Note: the PDK is modified. The flow below ran on IHP SG13G2 with a modified .lib file, in which the cells' delays, pin capacitances and power were randomly rescaled. The results are therefore not those of the original IHP SG13G2. The other PDK files (.lef, .gds, wire RC) are unchanged.

**src/rtl/calc_arbiter.sv**
```systemverilog
// calc_arbiter: round-robin arbiter sharing one calculator between two
// requesters. Latches the winner's opcode/operands, pulses go, waits for
// done_calc (bounded by a watchdog) and returns the result with an ack.
module calc_arbiter #(
  parameter int DW      = 4,
  parameter int TIMEOUT = 15
) (
  input  logic          clk,
  input  logic          rst_n,
  input  logic          req0,
  input  logic [1:0]    op0,
  input  logic [DW-1:0] a0,
  input  logic [DW-1:0] b0,
  input  logic          req1,
  input  logic [1:0]    op1,
  input  logic [DW-1:0] a1,
  input  logic [DW-1:0] b1,
  output logic          gnt0,
  output logic          gnt1,
  output logic          ack0,
  output logic          ack1,
  output logic [DW-1:0] res_out,
  output logic          err,
  output logic          go,
  output logic [1:0]    op,
  output logic [DW-1:0] in_a,
  output logic [DW-1:0] in_b,
  input  logic          done_calc,
  input  logic [DW-1:0] result,
  output logic          busy
);

  localparam int CW = $clog2(TIMEOUT);
  localparam logic [CW-1:0] CNT_LAST = CW'(TIMEOUT - 1);

  typedef enum logic [1:0] {IDLE, ISSUE, WAIT, RESP} state_t;

  state_t        state_q, state_d;
  logic          last_q, last_d;
  logic [CW-1:0] cnt_q, cnt_d;
  logic          gnt0_q, gnt0_d, gnt1_q, gnt1_d;
  logic          ack0_q, ack0_d, ack1_q, ack1_d;
  logic [DW-1:0] res_q, res_d;
  logic          err_q, err_d;
  logic          go_q, go_d;
  logic [1:0]    op_q, op_d;
  logic [DW-1:0] a_q, a_d, b_q, b_d;
  logic          pick1;

  // Next-state and next-output logic; outputs are computed one cycle ahead
  // so every port below is driven straight from a register.
  always_comb begin
    state_d = state_q;
    last_d  = last_q;
    cnt_d   = cnt_q;
    gnt0_d  = gnt0_q;
    gnt1_d  = gnt1_q;
    ack0_d  = 1'b0;
    ack1_d  = 1'b0;
    res_d   = res_q;
    err_d   = err_q;
    go_d    = 1'b0;
    op_d    = op_q;
    a_d     = a_q;
    b_d     = b_q;
    // Requester 1 wins when alone, or on a tie when requester 0 went last.
    pick1   = req1 & (~req0 | ~last_q);
    case (state_q)
      IDLE: begin
        if (req0 | req1) begin
          gnt0_d  = ~pick1;
          gnt1_d  = pick1;
          last_d  = pick1;
          op_d    = pick1 ? op1 : op0;
          a_d     = pick1 ? a1  : a0;
          b_d     = pick1 ? b1  : b0;
          go_d    = 1'b1;
          res_d   = '0;
          err_d   = 1'b0;
          state_d = ISSUE;
        end
      end
      ISSUE: begin
        cnt_d   = '0;
        state_d = WAIT;
      end
      WAIT: begin
        cnt_d = cnt_q + CW'(1);
        if (done_calc) begin
          res_d   = result;
          err_d   = 1'b0;
          ack0_d  = gnt0_q;
          ack1_d  = gnt1_q;
          state_d = RESP;
        end else if (cnt_q == CNT_LAST) begin
          res_d   = '0;
          err_d   = 1'b1;
          ack0_d  = gnt0_q;
          ack1_d  = gnt1_q;
          state_d = RESP;
        end
      end
      RESP: begin
        gnt0_d  = 1'b0;
        gnt1_d  = 1'b0;
        res_d   = '0;
        err_d   = 1'b0;
        state_d = IDLE;
      end
      default: state_d = IDLE;
    endcase
  end

  // State and output registers; reset abandons any operation in flight.
  always_ff @(posedge clk or negedge rst_n) begin
    if (!rst_n) begin
      state_q <= IDLE;
      last_q  <= 1'b1;
      cnt_q   <= '0;
      gnt0_q  <= 1'b0;
      gnt1_q  <= 1'b0;
      ack0_q  <= 1'b0;
      ack1_q  <= 1'b0;
      res_q   <= '0;
      err_q   <= 1'b0;
      go_q    <= 1'b0;
      op_q    <= '0;
      a_q     <= '0;
      b_q     <= '0;
    end else begin
      state_q <= state_d;
      last_q  <= last_d;
      cnt_q   <= cnt_d;
      gnt0_q  <= gnt0_d;
      gnt1_q  <= gnt1_d;
      ack0_q  <= ack0_d;
      ack1_q  <= ack1_d;
      res_q   <= res_d;
      err_q   <= err_d;
      go_q    <= go_d;
      op_q    <= op_d;
      a_q     <= a_d;
      b_q     <= b_d;
    end
  end

  assign gnt0    = gnt0_q;
  assign gnt1    = gnt1_q;
  assign ack0    = ack0_q;
  assign ack1    = ack1_q;
  assign res_out = res_q;
  assign err     = err_q;
  assign go      = go_q;
  assign op      = op_q;
  assign in_a    = a_q;
  assign in_b    = b_q;
  assign busy    = (state_q != IDLE);

endmodule

```
**config.mk**
```make
export PLATFORM = ihp-sg13g2
export DESIGN_NAME = calc_arbiter
export DESIGN_NICKNAME = d
export VERILOG_FILES = /design/src/rtl/calc_arbiter.sv
export SDC_FILE = /design/constraint.sdc
export NUM_CORES = 1
export LEC_CHECK = 0
export BUFFER_PORTS_ARGS = -buffer_cell sg13g2_buf_4
export CAP_MARGIN = 25
export CORE_MARGIN = 20
export CORE_UTILIZATION = 40
export CTS_CLUSTER_SIZE = 6
export DETAILED_ROUTE_END_ITERATION = 16
export HOLD_SLACK_MARGIN = 0.05
export LIB_FILES = /design/modified/sg13g2_stdcell_typ_1p20V_25C.lib
export MAX_ROUTING_LAYER = Metal4
export PLACE_DENSITY = 0.69
export SYNTH_ARGS = -nofsm -noshare
export SYNTH_HDL_FRONTEND = slang
export SYNTH_SLANG_ARGS = --single-unit
```
**constraint.sdc**
```tcl
create_clock -name clk -period 1.2 [get_ports clk]
set_input_delay 0 -clock clk [delete_from_list [all_inputs] [get_ports clk]]
set_output_delay 0 -clock clk [all_outputs]
set_load 0.02 [all_outputs]
```
**ihp-sg13g2_excerpts/config.mk**
```make
# Excerpt of ihp-sg13g2/config.mk
# The design's config.mk overrides what is set with ?=.
export DONT_USE_CELLS += \
sg13g2_lgcp_1 \
sg13g2_sighold \
sg13g2_slgcp_1 \
sg13g2_dfrbp_2
export IO_PLACER_V ?= Metal2
export IO_PLACER_H ?= Metal3
export MIN_ROUTING_LAYER    ?= Metal2
export MAX_ROUTING_LAYER    ?= Metal5
```
**ihp-sg13g2_excerpts/tech.lef**
```lef
# Excerpt of ihp-sg13g2/lef/sg13g2_tech.lef
LAYER Metal2
  TYPE ROUTING ;
  DIRECTION VERTICAL ;
  PITCH 0.48 ;
  WIDTH 0.20 ;
END Metal2
LAYER Metal3
  TYPE ROUTING ;
  DIRECTION HORIZONTAL ;
  PITCH 0.42 ;
  WIDTH 0.20 ;
END Metal3
LAYER Metal4
  TYPE ROUTING ;
  DIRECTION VERTICAL ;
  PITCH 0.48 ;
  WIDTH 0.20 ;
END Metal4
LAYER Metal5
  TYPE ROUTING ;
  DIRECTION HORIZONTAL ;
  PITCH 0.42 ;
  WIDTH 0.20 ;
END Metal5
# Excerpt of ihp-sg13g2/lef/sg13g2_stdcell.lef
SITE CoreSite
  CLASS CORE ;
  SIZE 0.48 BY 3.78 ;
END CoreSite
```
**ihp-sg13g2_excerpts/setRC.tcl**
```tcl
# Excerpt of ihp-sg13g2/setRC.tcl
# Resistance in kohm and capacitance in pF, per um of wire. Final timing uses extracted values instead.
set_layer_rc -layer Metal2 -resistance 2.53519E-03 -capacitance 1.69121E-04
set_layer_rc -layer Metal3 -resistance 1.54329E-03 -capacitance 1.82832E-04
set_layer_rc -layer Metal4 -resistance 6.31424E-04 -capacitance 1.66454E-04
set_layer_rc -layer Metal5 -resistance 6.84051E-04 -capacitance 8.57431E-05
set_wire_rc -signal -resistance 2.07259E-03 -capacitance 1.73072E-04
set_wire_rc -clock -resistance 2.48603E-03 -capacitance 1.44812E-04
```
**ihp-sg13g2_excerpts/modified/cells.lib**
```liberty
/* Modified .lib (not the original IHP SG13G2 values) */
/* An excerpt, not the whole library; the values are the modified ones that the flow read. Cells:
   for some kinds of gate, the type with the most instances after synthesis of run 1. It also covers
   part of the worst setup path after synthesis of run 1. Some of that path's arcs have their delay
   table, with only the index points near the path's slews and loads. Where several tables fit an
   arc's edges, the slowest sets its delay; tables that set no delay on this path are left out. The
   other tables are samples, cut to their first index points. Everything else is left out. */
/* /design/modified/sg13g2_stdcell_typ_1p20V_25C.lib (modified) */
library (sg13g2_stdcell_typ_1p20V_25C) {
  delay_model : table_lookup;
  capacitive_load_unit (1,pf);
  leakage_power_unit : "1pW";
  time_unit : "1ns";
  voltage_unit : "1V";
  nom_voltage : 1.2;
  power_lut_template (POWER_7x7ds1) {
    variable_1 : input_transition_time;
    variable_2 : total_output_net_capacitance;
  }
  lu_table_template (TIMING_DELAY_7x7ds1) {
    variable_1 : input_net_transition;
    variable_2 : total_output_net_capacitance;
  }
  power_lut_template (passive_POWER_7x1ds1) {
    variable_1 : input_transition_time;
  }
  cell (sg13g2_a21o_1) {
    area : 12.7008;
    pin (X) {
      direction : "output";
      function : "((A1*A2)+B1)";
      timing () {
        related_pin : "A2";
        timing_sense : positive_unate;
        timing_type : combinational;
        when : "!B1";
        cell_rise (TIMING_DELAY_7x7ds1) {
          index_1 ("0.0966, 0.174");
          index_2 ("0.001, 0.0234");
          values ( \
            "0.0790004, 0.126578", \
            "0.0952546, 0.143566" \
          );
        }
      }
    }
    pin (A1) {
      direction : "input";
      capacitance : 0.00277193;
    }
    pin (A2) {
      direction : "input";
      capacitance : 0.00286349;
    }
    pin (B1) {
      direction : "input";
      capacitance : 0.00268426;
    }
  }
  cell (sg13g2_a22oi_1) {
    area : 10.8486;
    cell_leakage_power : 222.184;
    pin (Y) {
      direction : "output";
      function : "!((A1*A2)+(B1*B2))";
      internal_power () {
        related_pin : "B2";
        rise_power (POWER_7x7ds1) {
          index_1 ("0.0186, 0.0966");
          index_2 ("0.001, 0.0234, 0.039");
          values ( \
            "0.00326769, 0.00357625, 0.00356135", \
            "0.00293329, 0.00329071, 0.003367" \
          );
        }
      }
    }
    pin (A1) {
      direction : "input";
      capacitance : 0.00316568;
    }
    pin (A2) {
      direction : "input";
      capacitance : 0.0031576;
    }
    pin (B1) {
      direction : "input";
      capacitance : 0.00309863;
    }
    pin (B2) {
      direction : "input";
      capacitance : 0.0030757;
    }
  }
  cell (sg13g2_and2_1) {
    area : 9.072;
    cell_leakage_power : 228.433;
    pin (X) {
      direction : "output";
      function : "(A*B)";
      timing () {
        related_pin : "A";
        timing_sense : positive_unate;
        timing_type : combinational;
        cell_rise (TIMING_DELAY_7x7ds1) {
          index_1 ("0.0186, 0.0966, 0.174");
          index_2 ("0.001, 0.0234, 0.039");
          values ( \
            "0.0503861, 0.102662, 0.135877", \
            "0.0748503, 0.127866, 0.161023", \
            "0.0909044, 0.144548, 0.177876" \
          );
        }
      }
    }
    pin (A) {
      direction : "input";
      capacitance : 0.00195777;
    }
    pin (B) {
      direction : "input";
      capacitance : 0.00195281;
    }
  }
  cell (sg13g2_buf_16) {
    area : 45.36;
    pin (X) {
      direction : "output";
      function : "A";
      timing () {
        related_pin : "A";
        timing_sense : positive_unate;
        timing_type : combinational;
        cell_rise (TIMING_DELAY_7x7ds1) {
          index_1 ("0.0186, 0.0966");
          index_2 ("0.001, 0.3744");
          values ( \
            "0.038619, 0.08966", \
            "0.0645909, 0.116455" \
          );
        }
      }
    }
    pin (A) {
      direction : "input";
      capacitance : 0.0177319;
    }
  }
  cell (sg13g2_buf_2) {
    area : 9.072;
    cell_leakage_power : 441.154;
    pin (X) {
      direction : "output";
      function : "A";
    }
    pin (A) {
      direction : "input";
      capacitance : 0.00272403;
    }
  }
  cell (sg13g2_dfrbpq_1) {
    area : 48.9888;
    cell_leakage_power : 668.776;
    pin (Q) {
      direction : "output";
      function : "IQ";
      timing () {
        related_pin : "CLK";
        timing_sense : non_unate;
        timing_type : rising_edge;
        cell_rise (TIMING_DELAY_7x7ds1) {
          index_1 ("0.0186, 0.0966, 0.174");
          index_2 ("0.001, 0.0234");
          values ( \
            "0.178196, 0.252574", \
            "0.221027, 0.29606", \
            "0.250289, 0.325185" \
          );
        }
      }
    }
    pin (CLK) {
      direction : "input";
      capacitance : 0.00224344;
      internal_power () {
        rise_power (passive_POWER_7x1ds1) {
          index_1 ("0.0186, 0.0966");
          values ( \
            "0.0182272, 0.0175898" \
          );
        }
      }
    }
    pin (D) {
      direction : "input";
      capacitance : 0.00114989;
    }
    pin (RESET_B) {
      direction : "input";
      capacitance : 0.00412019;
    }
    ff (IQ,IQN) {
      clear : "RESET_B'";
      clocked_on : "CLK";
      next_state : "D";
    }
  }
  cell (sg13g2_inv_1) {
    area : 5.4432;
    cell_leakage_power : 86.9444;
    pin (Y) {
      direction : "output";
      function : "!(A)";
      timing () {
        related_pin : "A";
        timing_sense : negative_unate;
        timing_type : combinational;
        cell_rise (TIMING_DELAY_7x7ds1) {
          index_1 ("0.0186, 0.0966");
          index_2 ("0.001, 0.0234, 0.039");
          values ( \
            "0.0197421, 0.081501, 0.123012", \
            "0.0382401, 0.122284, 0.165448" \
          );
        }
      }
    }
    pin (A) {
      direction : "input";
      capacitance : 0.00220794;
    }
  }
  cell (sg13g2_nand2_2) {
    area : 10.8864;
    pin (Y) {
      direction : "output";
      function : "!(A*B)";
      timing () {
        related_pin : "B";
        timing_sense : negative_unate;
        timing_type : combinational;
        cell_fall (TIMING_DELAY_7x7ds1) {
          index_1 ("0.0186, 0.0966");
          index_2 ("0.001, 0.0468");
          values ( \
            "0.0251548, 0.0998887", \
            "0.0430166, 0.127615" \
          );
        }
      }
    }
    pin (A) {
      direction : "input";
      capacitance : 0.0044733;
    }
    pin (B) {
      direction : "input";
      capacitance : 0.0045705;
    }
  }
  cell (sg13g2_nand2b_1) {
    area : 9.072;
    cell_leakage_power : 214.792;
    pin (Y) {
      direction : "output";
      function : "!(!A_N*B)";
    }
    pin (A_N) {
      direction : "input";
      capacitance : 0.00179374;
    }
    pin (B) {
      direction : "input";
      capacitance : 0.0024203;
    }
  }
  cell (sg13g2_nor2_1) {
    area : 7.2576;
    cell_leakage_power : 134.336;
    pin (Y) {
      direction : "output";
      function : "!(A+B)";
    }
    pin (A) {
      direction : "input";
      capacitance : 0.00234132;
    }
    pin (B) {
      direction : "input";
      capacitance : 0.00224768;
    }
  }
  cell (sg13g2_nor2b_2) {
    area : 12.7008;
    pin (Y) {
      direction : "output";
      function : "!(A+!B_N)";
      timing () {
        related_pin : "B_N";
        timing_sense : positive_unate;
        timing_type : combinational;
        cell_rise (TIMING_DELAY_7x7ds1) {
          index_1 ("0.0186, 0.0966");
          index_2 ("0.001, 0.0468");
          values ( \
            "0.0675593, 0.184025", \
            "0.100262, 0.216829" \
          );
        }
      }
    }
    pin (A) {
      direction : "input";
      capacitance : 0.00436717;
    }
    pin (B_N) {
      direction : "input";
      capacitance : 0.00206396;
    }
  }
  cell (sg13g2_o21ai_1) {
    area : 9.072;
    cell_leakage_power : 178.562;
    pin (Y) {
      direction : "output";
      function : "!((A1+A2)*B1)";
      timing () {
        related_pin : "A2";
        timing_sense : negative_unate;
        timing_type : combinational;
        cell_rise (TIMING_DELAY_7x7ds1) {
          index_1 ("0.0186, 0.0966, 0.174");
          index_2 ("0.001, 0.0234, 0.039");
          values ( \
            "0.0567293, 0.209873, 0.314024", \
            "0.0852605, 0.244432, 0.348925", \
            "0.105286, 0.278191, 0.383108" \
          );
        }
      }
      internal_power () {
        related_pin : "B1";
        rise_power (POWER_7x7ds1) {
          index_1 ("0.0186, 0.0966");
          index_2 ("0.001, 0.0234");
          values ( \
            "0.0019678, 0.00256453", \
            "0.00178959, 0.00229028" \
          );
        }
      }
    }
    pin (A1) {
      direction : "input";
      capacitance : 0.00364127;
    }
    pin (A2) {
      direction : "input";
      capacitance : 0.00360785;
    }
    pin (B1) {
      direction : "input";
      capacitance : 0.0034664;
    }
  }
  cell (sg13g2_xor2_1) {
    area : 14.5152;
    cell_leakage_power : 438.016;
    pin (X) {
      direction : "output";
      function : "(A^B)";
      timing () {
        related_pin : "A";
        timing_sense : non_unate;
        timing_type : combinational;
        cell_rise (TIMING_DELAY_7x7ds1) {
          index_1 ("0.0186, 0.0966, 0.174");
          index_2 ("0.001, 0.0234");
          values ( \
            "0.0428701, 0.139187", \
            "0.0637579, 0.16335", \
            "0.0765405, 0.18369" \
          );
        }
      }
    }
    pin (A) {
      direction : "input";
      capacitance : 0.00580272;
    }
    pin (B) {
      direction : "input";
      capacitance : 0.00518697;
    }
  }
}
```
Results with the modified .lib:
# Word-level counts from Yosys, hierarchy flattened
# Cells that the tools add are included.
[totals]
ff_bits = 27
latch_bits = 0
mem_bits_rw = 0
rom_bits = 0
inputBits = 29
wordCells = 63
n_memories = 0
[classes]
n_addsub = 1
multipliers = 0
div_mod_pow = 0
n_lt_le_gt_ge = 0
eq_ne = 6
shifts = 0
n_mux = 28
bitwise_logic = 6
n_reduce_logical = 9
[ops]
columns = ["cell", "n"]
rows = [
  ["$mux W4", 5],
  ["$mux W1", 13],
  ["$pmux W4 S3", 1],
  ["$mux W2", 4],
  ["$pmux W2 S4", 1],
  ["$pmux W4 S2", 1],
  ["$reduce_and A2 Y1", 3],
  ["$reduce_bool A2 Y1", 3],
  ["$add A4 B1 Y4 const B", 1],
  ["$eq A2 B2 Y1 const B", 2],
  ["$eq A4 B4 Y1 const B", 1],
  ["$pmux W1 S2", 2],
  ["$ne A3 B3 Y1 const B", 1],
  ["$not A1 Y1", 3],
  ["$pmux W1 S3", 1],
  ["$reduce_and A3 Y1", 1],
  ["$reduce_bool A3 Y1", 1],
  ["$eq A2 B1 Y1 const B", 1],
  ["$logic_not A2 Y1", 1],
  ["$ne A2 B2 Y1 const B", 1],
  ["$or A1 B1 Y1", 2],
  ["$and A1 B1 Y1", 1],
]

# Logic depth before layout (Yosys ltp)
# Gate-level depths: netlist of run 1.
[depth]
ltp_word = 6
depth_mapped = 6
depth_no_buf = 4

# Worst setup path before layout of run 1
# OpenSTA, ideal clock, no wires.
[synth_timing]
kind = "flip-flop to flip-flop"
start = "reg state_q[1]"
end = "reg res_q[0], in the netlist res_out[0]"
arrival_time_ps = 647
path_slack_ps = 423
stages_incl_launch_ff = 6
period_less_slack_ps = 777
path_cell_list = "dfrbpq_1 > buf_16 > nor2b_2 > nand2_2 > o21ai_1 > a21o_1"
[synth_between]
elab_chain_len = 3
elab_cells_between_ends = 8
cone_classes = "eq/ne: 4; mux: 1; reduce/logical: 3"
[synth_rtl]
columns = ["element", "line", "text"]
rows = [
  ["start, declared", "38", "state_t state_q, state_d;"],
  ["start signal, assigned", "131", "state_q <= state_d;"],
  ["$eq A2 B2 Y1 / $logic_not A2 Y1 (equally long branches)", "68", "case (state_q)"],
  ["$ne A3 B3 Y1 (no line), or another cell as far along", "-", ""],
  ["$reduce_and A3 Y1 (no line)", "-", ""],
  ["end signal, assigned", "138", "res_q <= res_d;"],
  ["end, declared", "43", "logic [DW-1:0] res_q, res_d;"],
]
# Several ways; a longest one is shown, not always the timed one.
# A chain may end at the register's enable or synchronous reset.

# Final worst setup path of run 1
[layout_timing]
start = "reg state_q[0]"
end = "reg a_q[0], in the netlist in_a[0]"
[layout_between]
elab_chain_len = 2
[layout_rtl]
columns = ["element", "line", "text"]
rows = [
  ["$logic_not A2 Y1", "68", ""],
  ["$reduce_and A2 Y1 (no line)", "-", ""],
  ["end signal, assigned", "128", "a_q <= '0;"],
  ["end signal, assigned", "142", "a_q <= a_d;"],
  ["end, declared", "47", "logic [DW-1:0] a_q, a_d, b_q, b_d;"],
]
# No other way between the ends.

# Use of the excerpt's cells after synthesis of run 1
[synth_cell_usage]
columns = ["lib_cell", "n", "area_um2"]
rows = [
  ["dfrbpq_1", 27, 1322.7],
  ["o21ai_1", 21, 190.5],
  ["inv_1", 16, 87.1],
  ["a22oi_1", 11, 119.3],
  ["and2_1", 7, 63.5],
  ["a21o_1", 6, 76.2],
  ["nand2b_1", 4, 36.3],
  ["nor2_1", 4, 29.0],
  ["buf_2", 3, 27.2],
  ["buf_16", 1, 45.4],
  ["xor2_1", 1, 14.5],
  ["nor2b_2", 1, 12.7],
  ["nand2_2", 1, 10.9],
  ["other types (14)", 25, 241.3],
  ["all cells", 128, 2276.7],
]

# Slew, load and delay along the worst setup path after synthesis of run 1
# OpenSTA, ideal clock, no wires.
[synth_path_start]
kind = "flip-flop to flip-flop"
launch_clk_at_ns = 0.0000
[synth_arcs]
columns = ["lib_cell", "arc", "edge_in_out", "input_slew_ns", "output_load_pF", "arc_delay_ns"]
rows = [
  ["dfrbpq_1", "CLK -> Q", "rise -> rise", 0.0000, 0.0180, 0.2244],
  ["buf_16", "A -> X", "rise -> rise", 0.0941, 0.0313, 0.0680],
  ["nor2b_2", "B_N -> Y", "rise -> rise", 0.0174, 0.0097, 0.0892],
  ["nand2_2", "B -> Y", "rise -> fall", 0.0586, 0.0060, 0.0431],
  ["o21ai_1", "A2 -> Y", "fall -> rise", 0.0262, 0.0116, 0.1325],
  ["a21o_1", "A2 -> X", "rise -> rise", 0.1452, 0.0011, 0.0895],
]
[synth_capture]
arrival_time_ns = 0.6467
t_required_ns = 1.0697
path_slack_ns = 0.4231

Results with the modified .lib:
==> results of run 1 <==
-- through the flow --
stage,setup WS (ns),hold slack [ns],util [%],area [sq um]
2_1_floorplan,0.423,0.0931,-,2280
3_3_place_gp,0.347,0.147,55.4,2980
3_5_place_dp,0.293,0.147,55.4,2980
4_1_cts,0.0544,0.0508,64.5,3470
5_1_grt,0.0132,0.0662,65.4,3520
6_report,0.0862,0.0642,65.4,3520
-- per-layer routing --
metal / GRT usage, % / up-vias / share of wire, %
Metal2: 17.8 / 536 / 58
Metal5: - / - / 0
Metal3: 7.51 / 45 / 37
Metal1: - / 646 / -
Metal4: 0 / 0 / 4.5
-- how the worst max path moves through the flow --
| stage | startpoint | endpoint | depth (start not counted) | slack [ns] |
|---|---|---|---|---|
| 6_report | state_q[0] | in_a[0] | 6 | 0.09 |
| 5_1_grt | state_q[0] | in_a[0] | 6 | 0.01 |
| 4_1_cts | state_q[0] | in_b[2] | 5 | 0.05 |
| 3_5_place_dp | state_q[1] | res_out[1] | 5 | 0.29 |
| 3_3_place_gp | state_q[0] | in_b[3] | 4 | 0.35 |
| 2_1_floorplan | state_q[1] | res_out[0] | 5 | 0.42 |
-- timing repair --
item	4_1_cts	5_1_grt
setup endpoints to repair	0	3
resized for setup	0	0
hold buffers	25	1
endpoints found under the hold margin	16	1
setup buffers	0	4
-- final cells by class --
cell class	instances	area share, %
Sequential cell	27	37.6
Inverter	17	2.68
Clock buffer	6	2.27
Timing Repair Buffer	89	35.3
Multi-Input combinational cell	79	22.2
-- state kept, by name (all words and copies together), names as in the netlist, 2 cells and up --
register and count:
cnt_q 4, in_b 4, op 2, in_a 4
res_out 4, state_q 2
-- power groups by stage --
stage                     registers (mW)  logic, mW  clock network (mW)
after detailed placement            2.96       1.48                   0
after global placement              2.95       1.47                   0
final                               2.95       1.98               0.490
after CTS                           2.95       1.94               0.489
after floorplan                     3.07      0.703                   0
after global routing                2.98       2.09               0.522
-- cells by family (layout without fill, tap and decap cells) --
logic type                count (synthesis)  count (layout)  share of synthesized area [%]
buffers and inverters                    22             112                           7.65
AOI/OAI and AO/OA                        44              44                           19.6
DFF                                      27              27                           58.1
xor gates and xnor gates                  1               1                          0.638
and+or+nand+nor                          34              34                           14.0
-- cells in the final DEF (no fill, tap or decap) --
cell type / netlist / final
buf_4: 0 / 54
dfrbpq_1: 27 / 27
dlygate4sd3_1: 0 / 26
o21ai_1: 21 / 21
inv_1: 16 / 16
buf_1: 1 / 13
a22oi_1: 11 / 11
and2_1: 7 / 7
a21o_1: 6 / 6
a21oi_1: 5 / 5
nor2_1: 4 / 4
nand2b_1: 4 / 4
nand2_1: 4 / 4
nand4_1: 2 / 2
nand3_1: 2 / 2
nor2b_1: 2 / 2
nor3_1: 2 / 2
buf_2: 3 / 2
nor2_2: 1 / 1
and4_1: 1 / 1
nor2b_2: 1 / 1
nand2_2: 1 / 1
inv_2: 1 / 1
a221oi_1: 1 / 1
and3_1: 1 / 1
xor2_1: 1 / 1
nor4_1: 1 / 1
nand3b_1: 1 / 1
-- worst max-delay path: stages, from the launching register on --
cell	delay, ns
dfrbpq_1	0.23
nor2_2	0.11
and3_1	0.16
buf_1	0.12
a22oi_1	0.06
o21ai_1	0.05
dlygate4sd3_1	0.26
==> results.md, run 1 <==
- The run finished with clean final reports.
- Internal power comes to 4.48 mW.
- The path class of the tightest hold or removal check is primary input to register.
- The flip-flop and latch count after synthesis is 27.
- The number of antenna violations at the first check in global routing is 0.
- After synthesis, the most frequently instantiated cells are 27 x dfrbpq_1, 21 x o21ai_1, 16 x inv_1, 11 x a22oi_1, 7 x and2_1.
- Once detailed placement completed, the half-perimeter wirelength came to 3.95 mm.
- The area added between synthesis and finish is 54.5%.
- Dividing total power by cell area gives a power density of 1540 mW/mm^2.
- The worst register-to-register path ends at in_a[0].
- The startpoint of the worst hold path is req1.
- The CTS clock-pin slew for the worst setup and hold paths is 0.03 ns.
- The worst-case hold path end point is last_q.
- For this design the top-level I/O count stands at 50.
- After the flow finishes, the layout carries non-filler instances totaling 218.
- After detailed routing, the number of remaining DRC violations is 0.
- Clock skew on the completed layout was measured at 0.00335 ns.
- Counting along the longest clock path gives a buffer depth of 2.
- dfrbpq_1 takes more of the synthesized area than any other cell.
- The area used by sequential logic in the layout is 0.00132 sq mm.
- The instance count of the mapped netlist is 128.
- The critical-path maximum fanout is 7.
- During tapcell insertion the tool placed 0 well taps.
- Dividing the synthesized area by the synthesized cell count gives 17.8 sq um.
- Counting distinct cell types in the post-synthesis netlist gives 27.
- The tree is rooted in a buf_4.
- The antenna diode instance count is 0.
- Clock tree synthesis found a total of 27 sinks.
- After detailed routing, the average wire length per cell comes to 25.6 microns.
- After detailed routing, the wire length on Metal2 is 3.27 mm.
- The netlist area before placement is 0.00228 sq mm.
- The fraction of power spent switching nets is 17.3%.
- After the last flow step, the layout net total stands at 248.
- Of the cells placed in the final design, the portion with a size suffix greater than 1 is 27.5%.
- The routed layout has 1227 vias.
- The combinational share of power is 36.5%.
- Data arrives at the worst endpoint at 1.11 ns.
- The leakage power total is 331 nW.
- In the final layout, the multi-input gates occupy 780 sq um.
- The depth of the worst register-to-register path is 6.
- The number of max-slew violations in the final report came to 0.
- Sequential cells account for 54.5% of the total power.
- The final weighted congestion in routability-driven placement is 0.644.
- STA puts the critical path data required time at 1.20 ns.
- Entering global routing, the biggest net connects 9 pins.
- The number of global-route vias before repair was 1242.
- For the pin with the worst max-slew slack, the measured transition is 0.195 ns.
- The worst slew margin relative to its limit is 92.2%.
- The share of the Yosys chip area taken by registers is 58.1%.
- The floorplan step defined a die boundary enclosing 0.0133 sq mm.
- The cell with the most instances after synthesis is dfrbpq_1.
- The die width is 115 microns.
- In this run the remaining antenna-violating nets after routing total 0.
- In this run the tool buffered the top-level ports with 49 buffer cells.
- Global routing consumed, over all layers together, 8.34% of the routing resources.
- The H-tree depth is 2.
- At the later pin of the worst-skew pair, clock insertion delay measures 0.13 ns.
- IR analysis of the VDD net gives a maximum drop of 14.5 mV.
- In the detailed route, the total length drawn on Metal4 is 253 microns.
- The worst setup slack for register-to-register paths is 0.09 ns.
- The number of max-cap violations is 0.
- The start-to-end type of the worst setup path is register to register.
- Yosys attributes the largest share of cell area to dfrbpq_1 58%, o21ai_1 8.4%, a22oi_1 5.2%.
- The synthesized design devotes to its leading area cell type 58.1% of total area.
- The total power is 5.42 mW.
- TritonCTS created 5 clock buffers.
- Once the floorplan was initialized, standard cells occupied 42.3% of the core.
- The floorplan core area is 0.00538 sq mm.
- The critical path capture point type is a register.
- The post-detailed-routing wire length is 5.58 mm.
- Dividing the detail-routed via count by the number of cells gives 5.63.
- Summed over all nets, the switching power comes to 0.935 mW.
- STA classifies the critical path startpoint as a register.
- The DRC violation total after the first TritonRoute iteration is 56.
- The timing-limited maximum frequency is 0.898 GHz.
- Per report_power, the clock group accounts for 9.0% of the total.
- The minimum clock period is 1.11 ns.
- The post-synthesis net count is 157.
- The reg-to-reg startpoint is state_q[0].
- The height of the chip is 115 microns.
- The final count of hold timing violations was 0.
- The number of max-fanout violations in the final report is 0.
- Setup repair after global routing left no endpoint under its margin.
- The worst hold path cell count is 3.
- TritonCTS built the clock tree.
- After layout, the worst path uses 92.8% of the clock period.
- The detailed-router iteration count before antenna repair is 4.
- Setup violations remaining at the end of the flow were counted as 0.
- The total length of routed Metal3 wires is 2.06 mm.
- Setup total negative slack on the finished layout was measured at 0 ns.
- The number of standard-cell rows in the floorplan is 19.
- The overall overflow remaining after global route is 0.
- For this run, the number of Yosys warnings is 1.
- The global-route wire length before repair is 8.73 mm.
- The dominant synthesized flop cell is dfrbpq_1.
- The total instance count after detailed placement is 182.
- The total of fill cells in the finished design is 257.
No activity file was read; power rests on OpenSTA's default activity.
==> run 2: changes to the inputs <==
REMOVE_ABC_BUFFERS = 1   (was not set)
Results with the modified .lib:
==> run 2 against run 1 <==
Compared with the run above: global-route usage is 0.19 points lower; count of clock-buffer cells in the layout is the same; worst setup slack got worse by 0.014 ns; highest routed layer unchanged; combinational power hardly changed; critical path depth unchanged; die area unchanged; first-iteration DRC count grew 3.6%; critical path type unchanged; sequential power about the same.
==> results.md, run 2 (synthesis gave the netlist of run 1 again) <==
- The run finished with clean final reports.
- The setup violation total in the final timing report is 0 (unchanged).
- Clock tree synthesis selected as its root buffer the cell buf_4.
- The number of global-route vias before repair is 1264 (+1.8%).
- The clock latency of the later-clocked register in the worst-skew pair came to 0.13 ns (about the same).
- The arrival time of data at the critical path endpoint was 1.13 ns (+0.02 ns).
- The leakage power total came to 325 nW (-1.8%).
- The final design utilization is 65.3% (-0.10 points).
- The global-route Metal4 utilization is 0% (unchanged).
- The critical path capture point type is a register.
- The number of buffers created by CTS came to 5 (unchanged).
- The category of the worst setup path launch point is a register.
- The detailed-router iteration count before antenna repair is 4 (unchanged).
- The number of design rule violations left after detail routing is 0 (unchanged).
- The number of clock sinks seen by CTS came to 27 (unchanged).
- The critical path is of the register to register type.
- The slowest stage of the critical path belongs to the cell dlygate4sd3_1.
- The pin count of the biggest net entering global routing was 9 (unchanged).
- The Metal2 demand-to-capacity share in global routing came to 16.8% (-0.99 points).
- The count of buffers inserted at the top-level ports is 49 (unchanged).
- The routed length per placed instance is 25.1 microns (-2.1%).
- The clock skew was 0.00316 ns (-0.000184 ns).
- The overall die area is 0.0133 sq mm (unchanged).
- The area added between synthesis and finish is 54.3%.
- The antenna diode instance count is 0 (unchanged).
- The total number of nets in the final design is 247 (-0.40%).
- The starting density of the core is 42.3% (unchanged).
- The maximum buffer depth of the clock tree is 2 (unchanged).
- The worst slew margin relative to its limit is 91.5% (-0.75 points).
- The critical-path maximum fanout came to 8 (+1).
- Walking the worst path, the cells encountered are nor2_2, and3_1, buf_1, a22oi_1, o21ai_1, dlygate4sd3_1.
- The transition at the pin with the smallest max-transition slack is 0.213 ns (+0.0187 ns).
- The final count of hold timing violations is 0 (unchanged).
- The total power was 5.43 mW (+0.32%).
- The post-detailed-routing wire length is 5.44 mm (-2.5%).
- The total power per unit cell area was 1550 mW/mm^2 (+0.48%).
- The I/O pin count was 50 (unchanged).
- The share of cells above drive strength 1 is 27.2% (-0.33 points).
- The floorplan core area was 0.00538 sq mm (unchanged).
- Leaving out fill and tap cells, the most frequent cell in the layout is buf_4.
- The TritonCTS clock tree is done.
- The path type of the worst min-delay path is primary input to register.
- The H-tree depth is 2 (unchanged).
- The number of standard-cell rows in the floorplan is 19 (unchanged).
- The final weighted congestion in routability-driven placement came to 0.666 (+3.4%).
- The most used routing layer is Metal2.
- The number of antenna-violating nets in the routed design is 0 (unchanged).
- The die width is 115 microns (unchanged).
- The post-route clock period utilization is 94.0% (+1.2 points).
- The number of max-fanout violations in the final report is 0 (unchanged).
- The CTS clock-pin slew for the worst setup and hold paths came to 0.03 ns (about the same).
- The global-route wire length before repair is 8.59 mm (-1.6%).
- The post-detailed-route via-to-cell ratio came to 5.66 (+0.62%).
- The number of antenna violations at the first check in global routing is 0 (unchanged).
- The number of max-cap violations is 0 (unchanged).
- The total via count after detailed routing is 1229 (+0.16%).
- The sum of negative setup slack is 0 ns (unchanged).
- The number of well-tap cells placed is 0 (unchanged).
- The worst hold slack across all endpoints is 0.0593 ns (-0.00485 ns).
- The delay of the slowest cell on the worst path is 0.27 ns (about the same).
- The minimum clock period is 1.13 ns (+0.0143 ns).
- The DRC violation total after the first TritonRoute iteration is 58 (+3.6%).
- The height of the chip was 115 microns (unchanged).
- The non-filler instance count after layout came to 217 (-0.46%).
- The overall overflow remaining after global route is 0 (unchanged).
- The number of max-slew violations in the final report was 0 (unchanged).
- The data required time at the worst endpoint is 1.20 ns (about the same).
- The peak ir drop on the vdd network came to 8.05 mV (-45%).
- The Metal3 track demand over resource is 7.77% (+0.26 points).
- The total instance count after detailed placement was 182 (unchanged).
- The post-detailed-placement half-perimeter wirelength is 4.11 mm (+3.9%).
- The global-route usage over all layers was 8.15% (-0.19 points).
- The top cell types in the final layout, fill and taps aside, are 54 x buf_4, 27 x dfrbpq_1, 26 x dlygate4sd3_1.
- The timing-limited maximum frequency came to 0.886 GHz (-1.3%).
-- run 2: per-stage QoR --
step                      area [sq um]  setup slack, ns
after floorplan                   2200            0.324
after global placement            2980            0.346
after detailed placement          2980            0.306
after CTS                         3490           0.0666
after global routing              3510         -0.00546
final                             3510           0.0718
-- run 2: worst max-delay path, delay by kind of cell (launching register included) --
family,cells,cell delay [ns]
buffers and inverters,2,0.40
DFF,1,0.26
and+or+nand+nor,2,0.24
AOI/OAI and AO/OA,2,0.11
-- run 2: power by group --
part           switching, mW  internal, mW  total [mW]
combinational          0.625          1.36        1.98
clock                  0.172         0.322       0.495
sequential             0.155          2.80        2.96
-- run 2: final cells by class --
class                      instances  area (sq um)
sequential                        27          1320
clock buffer                       6          79.8
inverter                          17          94.3
multi-input combinational         79           786
fill                             262          1870
timing repair buffer              88          1230
-- run 2: repair_timing --
action / CTS / global route
hold buffers: 26 / 0
setup buffers: 0 / 3
setup endpoints to repair: 0 / 8
hold endpoints to repair: 19 / 0
resized for setup: 0 / 1
-- run 2: final timing paths --
check / start / endpoint / slack, ns / cells after the start
worst max-delay path: state_q[1] / in_a[0] / 0.07 / 6
worst min-delay path: req1 / last_q / 0.06 / 3
worst max register to register: state_q[1] / in_a[0] / 0.07 / 6
worst min register to register: last_q / last_q / 0.30 / 2
max in group asynchronous: rst_n / in_b[0] / 0.61 / 4
min in group asynchronous: rst_n / in_b[3] / 0.29 / 2
-- run 2: metal layers --
layer / up-vias / routed length [microns]
Metal2: 558 / 3140
Metal5: - / 0
Metal4: 0 / 157
Metal1: 642 / -
Metal3: 29 / 2150
==> run 3: changes to the inputs <==
CORE_UTILIZATION = 53   (was 40)
PLACE_DENSITY = 0.87   (was 0.69)
SETUP_SLACK_MARGIN = 0.5   (was not set)
Results with the modified .lib:
==> run 3 against run 2 <==
Compared with the run above: first-iteration DRC count increased to 5.9 times the previous value; hold slack got worse by 0.024 ns; critical endpoint is now op[0]; clock power decreased by 23%; sequential share of layout area decreased by 3.1 points; critical path depth unchanged; global-route usage increased by 7.0 points; design area increased by 9.7%; clock skew increased by 0.0023 ns; largest power group unchanged; non-clock buffer count increased by 30.
==> results.md, run 3 (synthesis gave the netlist of run 1 again) <==
- The antenna diode instance count is 0 (unchanged).
- The timing-limited maximum frequency is 1.07 GHz (+21%).
- The category of the worst setup path launch point is a register.
- The pin count of the biggest net entering global routing was 9 (unchanged).
- The clock latency of the later-clocked register in the worst-skew pair was 0.15 ns (+0.02 ns).
- The CTS clock-pin slew for the worst setup and hold paths came to 0.06 ns (+0.03 ns).
- The total via count after detailed routing is 1763 (+43%).
- The post-detailed-route via-to-cell ratio was 7.14 (+26%).
- The number of max-slew violations in the final report came to 0 (unchanged).
- TritonCTS built the clock tree.
- In this run the worst hold path is classified as primary input to register.
- The number of max-fanout violations in the final report is 0 (unchanged).
- The tree is rooted in a buf_2.
- The starting density of the core is 57.7% (+15 points).
- The height of the chip is 106 microns (-8.6%).
- The total power is 5.97 mW (+10%).
- The startpoint identified for the worst register-to-register timing path is state_q[1].
- The total of fill cells in the finished design came to 39 (-85%).
- The area added between synthesis and finish is 69.2%.
- The worst setup slack before clock tree synthesis was 0.270 ns (-0.0357 ns).
- The global-route usage over all layers came to 15.1% (+7.0 points).
- The maximum buffer depth of the clock tree is 2 (unchanged).
- The worst hold path begins at op0[1].
- The minimum clock period is 0.931 ns (-0.197 ns).
- The number of antenna-violating nets in the routed design is 0 (unchanged).
- The run finished with clean final reports.
- The overall die area came to 0.0111 sq mm (-16%).
- The global-route wire length before repair came to 12.4 mm (+45%).
- The post-detailed-routing wire length is 10.3 mm (+90%).
- The number of design rule violations left after detail routing came to 0 (unchanged).
- The number of antenna violations at the first check in global routing was 0 (unchanged).
- The most common cell after layout, fill and taps aside is buf_4.
- The number of global-route vias before repair was 1606 (+27%).
- The number of standard-cell rows in the floorplan is 16 (-3).
- The floorplan core area came to 0.00395 sq mm (-27%).
- The total number of nets in the final design was 277 (+12%).
- Setup repair after global routing could not meet its margin everywhere.
- The total power per unit cell area came to 1550 mW/mm^2 (+0.22%).
- The total instance count after detailed placement is 181 (-0.55%).
- The clock skew is 0.00545 ns (+0.00229 ns).
- The DRC violation total after the first TritonRoute iteration is 343 (+490%).
- The post-route clock period utilization is 77.6% (-16 points).
- The data required time at the worst endpoint is 1.19 ns (about the same).
- The leakage power total is 125 nW (-62%).
- The post-detailed-placement half-perimeter wirelength is 4.25 mm (+3.5%).
- The share of cells above drive strength 1 is 37.7% (+10 points).
- The worst setup slack after layout is 0.269 ns (+0.197 ns).
- The H-tree depth is 2 (unchanged).
- The final weighted congestion in routability-driven placement is 0.629 (-5.5%).
- The peak ir drop on the vdd network is 12.3 mV (+53%).
- The setup violation total in the final timing report is 0 (unchanged).
- The critical-path maximum fanout is 5 (-3).
- The I/O pin count is 50 (unchanged).
- The overall overflow remaining after global route was 0 (unchanged).
- The number of clock sinks seen by CTS came to 27 (unchanged).
- The sum of negative setup slack is 0 ns (unchanged).
- The final design utilization is 97.6% (+32 points).
- The die width is 106 microns (-8.6%).
- The critical path starts at state_q[1].
- The critical path capture point type is a register.
- The count of buffers inserted at the top-level ports is 49 (unchanged).
- The worst hold slack across all endpoints is 0.0349 ns (-0.0244 ns).
- The number of well-tap cells placed is 0 (unchanged).
- The worst setup path is of the register to register kind.
- The worst slew margin relative to its limit is 92.9% (+1.4 points).
- The total placed instance area was 0.00297 sq mm (-0.24%).
- The area of all placed cells without fillers came to 0.00385 sq mm (+9.7%).
- The arrival time of data at the critical path endpoint was 0.93 ns (-0.20 ns).
- The routed length per placed instance was 41.8 microns (+67%).
- The library cells used most frequently in the layout, excluding fill and tap cells, are 51 x buf_4, 26 x buf_1, 25 x dlygate4sd3_1.
- The number of buffers created by CTS came to 5 (unchanged).
- The non-filler instance count after layout was 247 (+14%).
- The number of max-cap violations is 0 (unchanged).
- The detailed-router iteration count before antenna repair is 4 (unchanged).
- The transition at the pin with the smallest max-transition slack came to 0.179 ns (-0.0340 ns).
- The final count of hold timing violations is 0 (unchanged).
-- run 3: per-layer routing --
layer | wire, microns | GRT usage [%]
Metal2 | 4610 | 29.6
Metal3 | 3790 | 13.6
Metal4 | 1920 | 2.68
Metal5 | 0 | -
-- run 3: layout make-up --
class | count | area (sq um) | share of cell area [%]
multi-input combinational | 79 | 836 | 21.7
inverter | 17 | 107 | 2.78
sequential | 27 | 1330 | 34.5
clock buffer | 6 | 52.6 | 1.37
timing repair buffer | 118 | 1530 | 39.6
-- run 3: worst max-delay path, stage by stage (launching register included) --
cell and delay, ns:
dfrbpq_2 0.23, buf_8 0.05, nor2_2 0.10, nand3_1 0.15
buf_1 0.08, buf_1 0.06, o21ai_1 0.11
-- run 3: path summary, 6_finish.rpt --
kind / endpoint / slack, ns / cells past startpoint
setup / recovery: op[0] / 0.27 / 6
hold / removal: op[1] / 0.03 / 3
setup reg to reg: op[0] / 0.27 / 6
hold reg to reg: ack1 / 0.34 / 1
max in group asynchronous: in_a[1] / 0.67 / 3
min in group asynchronous: op[0] / 0.29 / 2
-- run 3: power breakdown --
group | switching, mW | total, mW | internal [mW]
Sequential | 0.227 | 3.04 | 2.81
Clock | 0.194 | 0.380 | 0.186
Combinational | 0.992 | 2.56 | 1.57
Total | 1.41 | 5.97 | 4.56
-- run 3: timing repair --
item                       CTS  global route
gates resized for setup     20            21
hold endpoints to repair    19             1
pin swaps                   21             7
setup buffers               27             8
cloned                       0             0
hold buffers                24             1
setup endpoints to repair   22            27
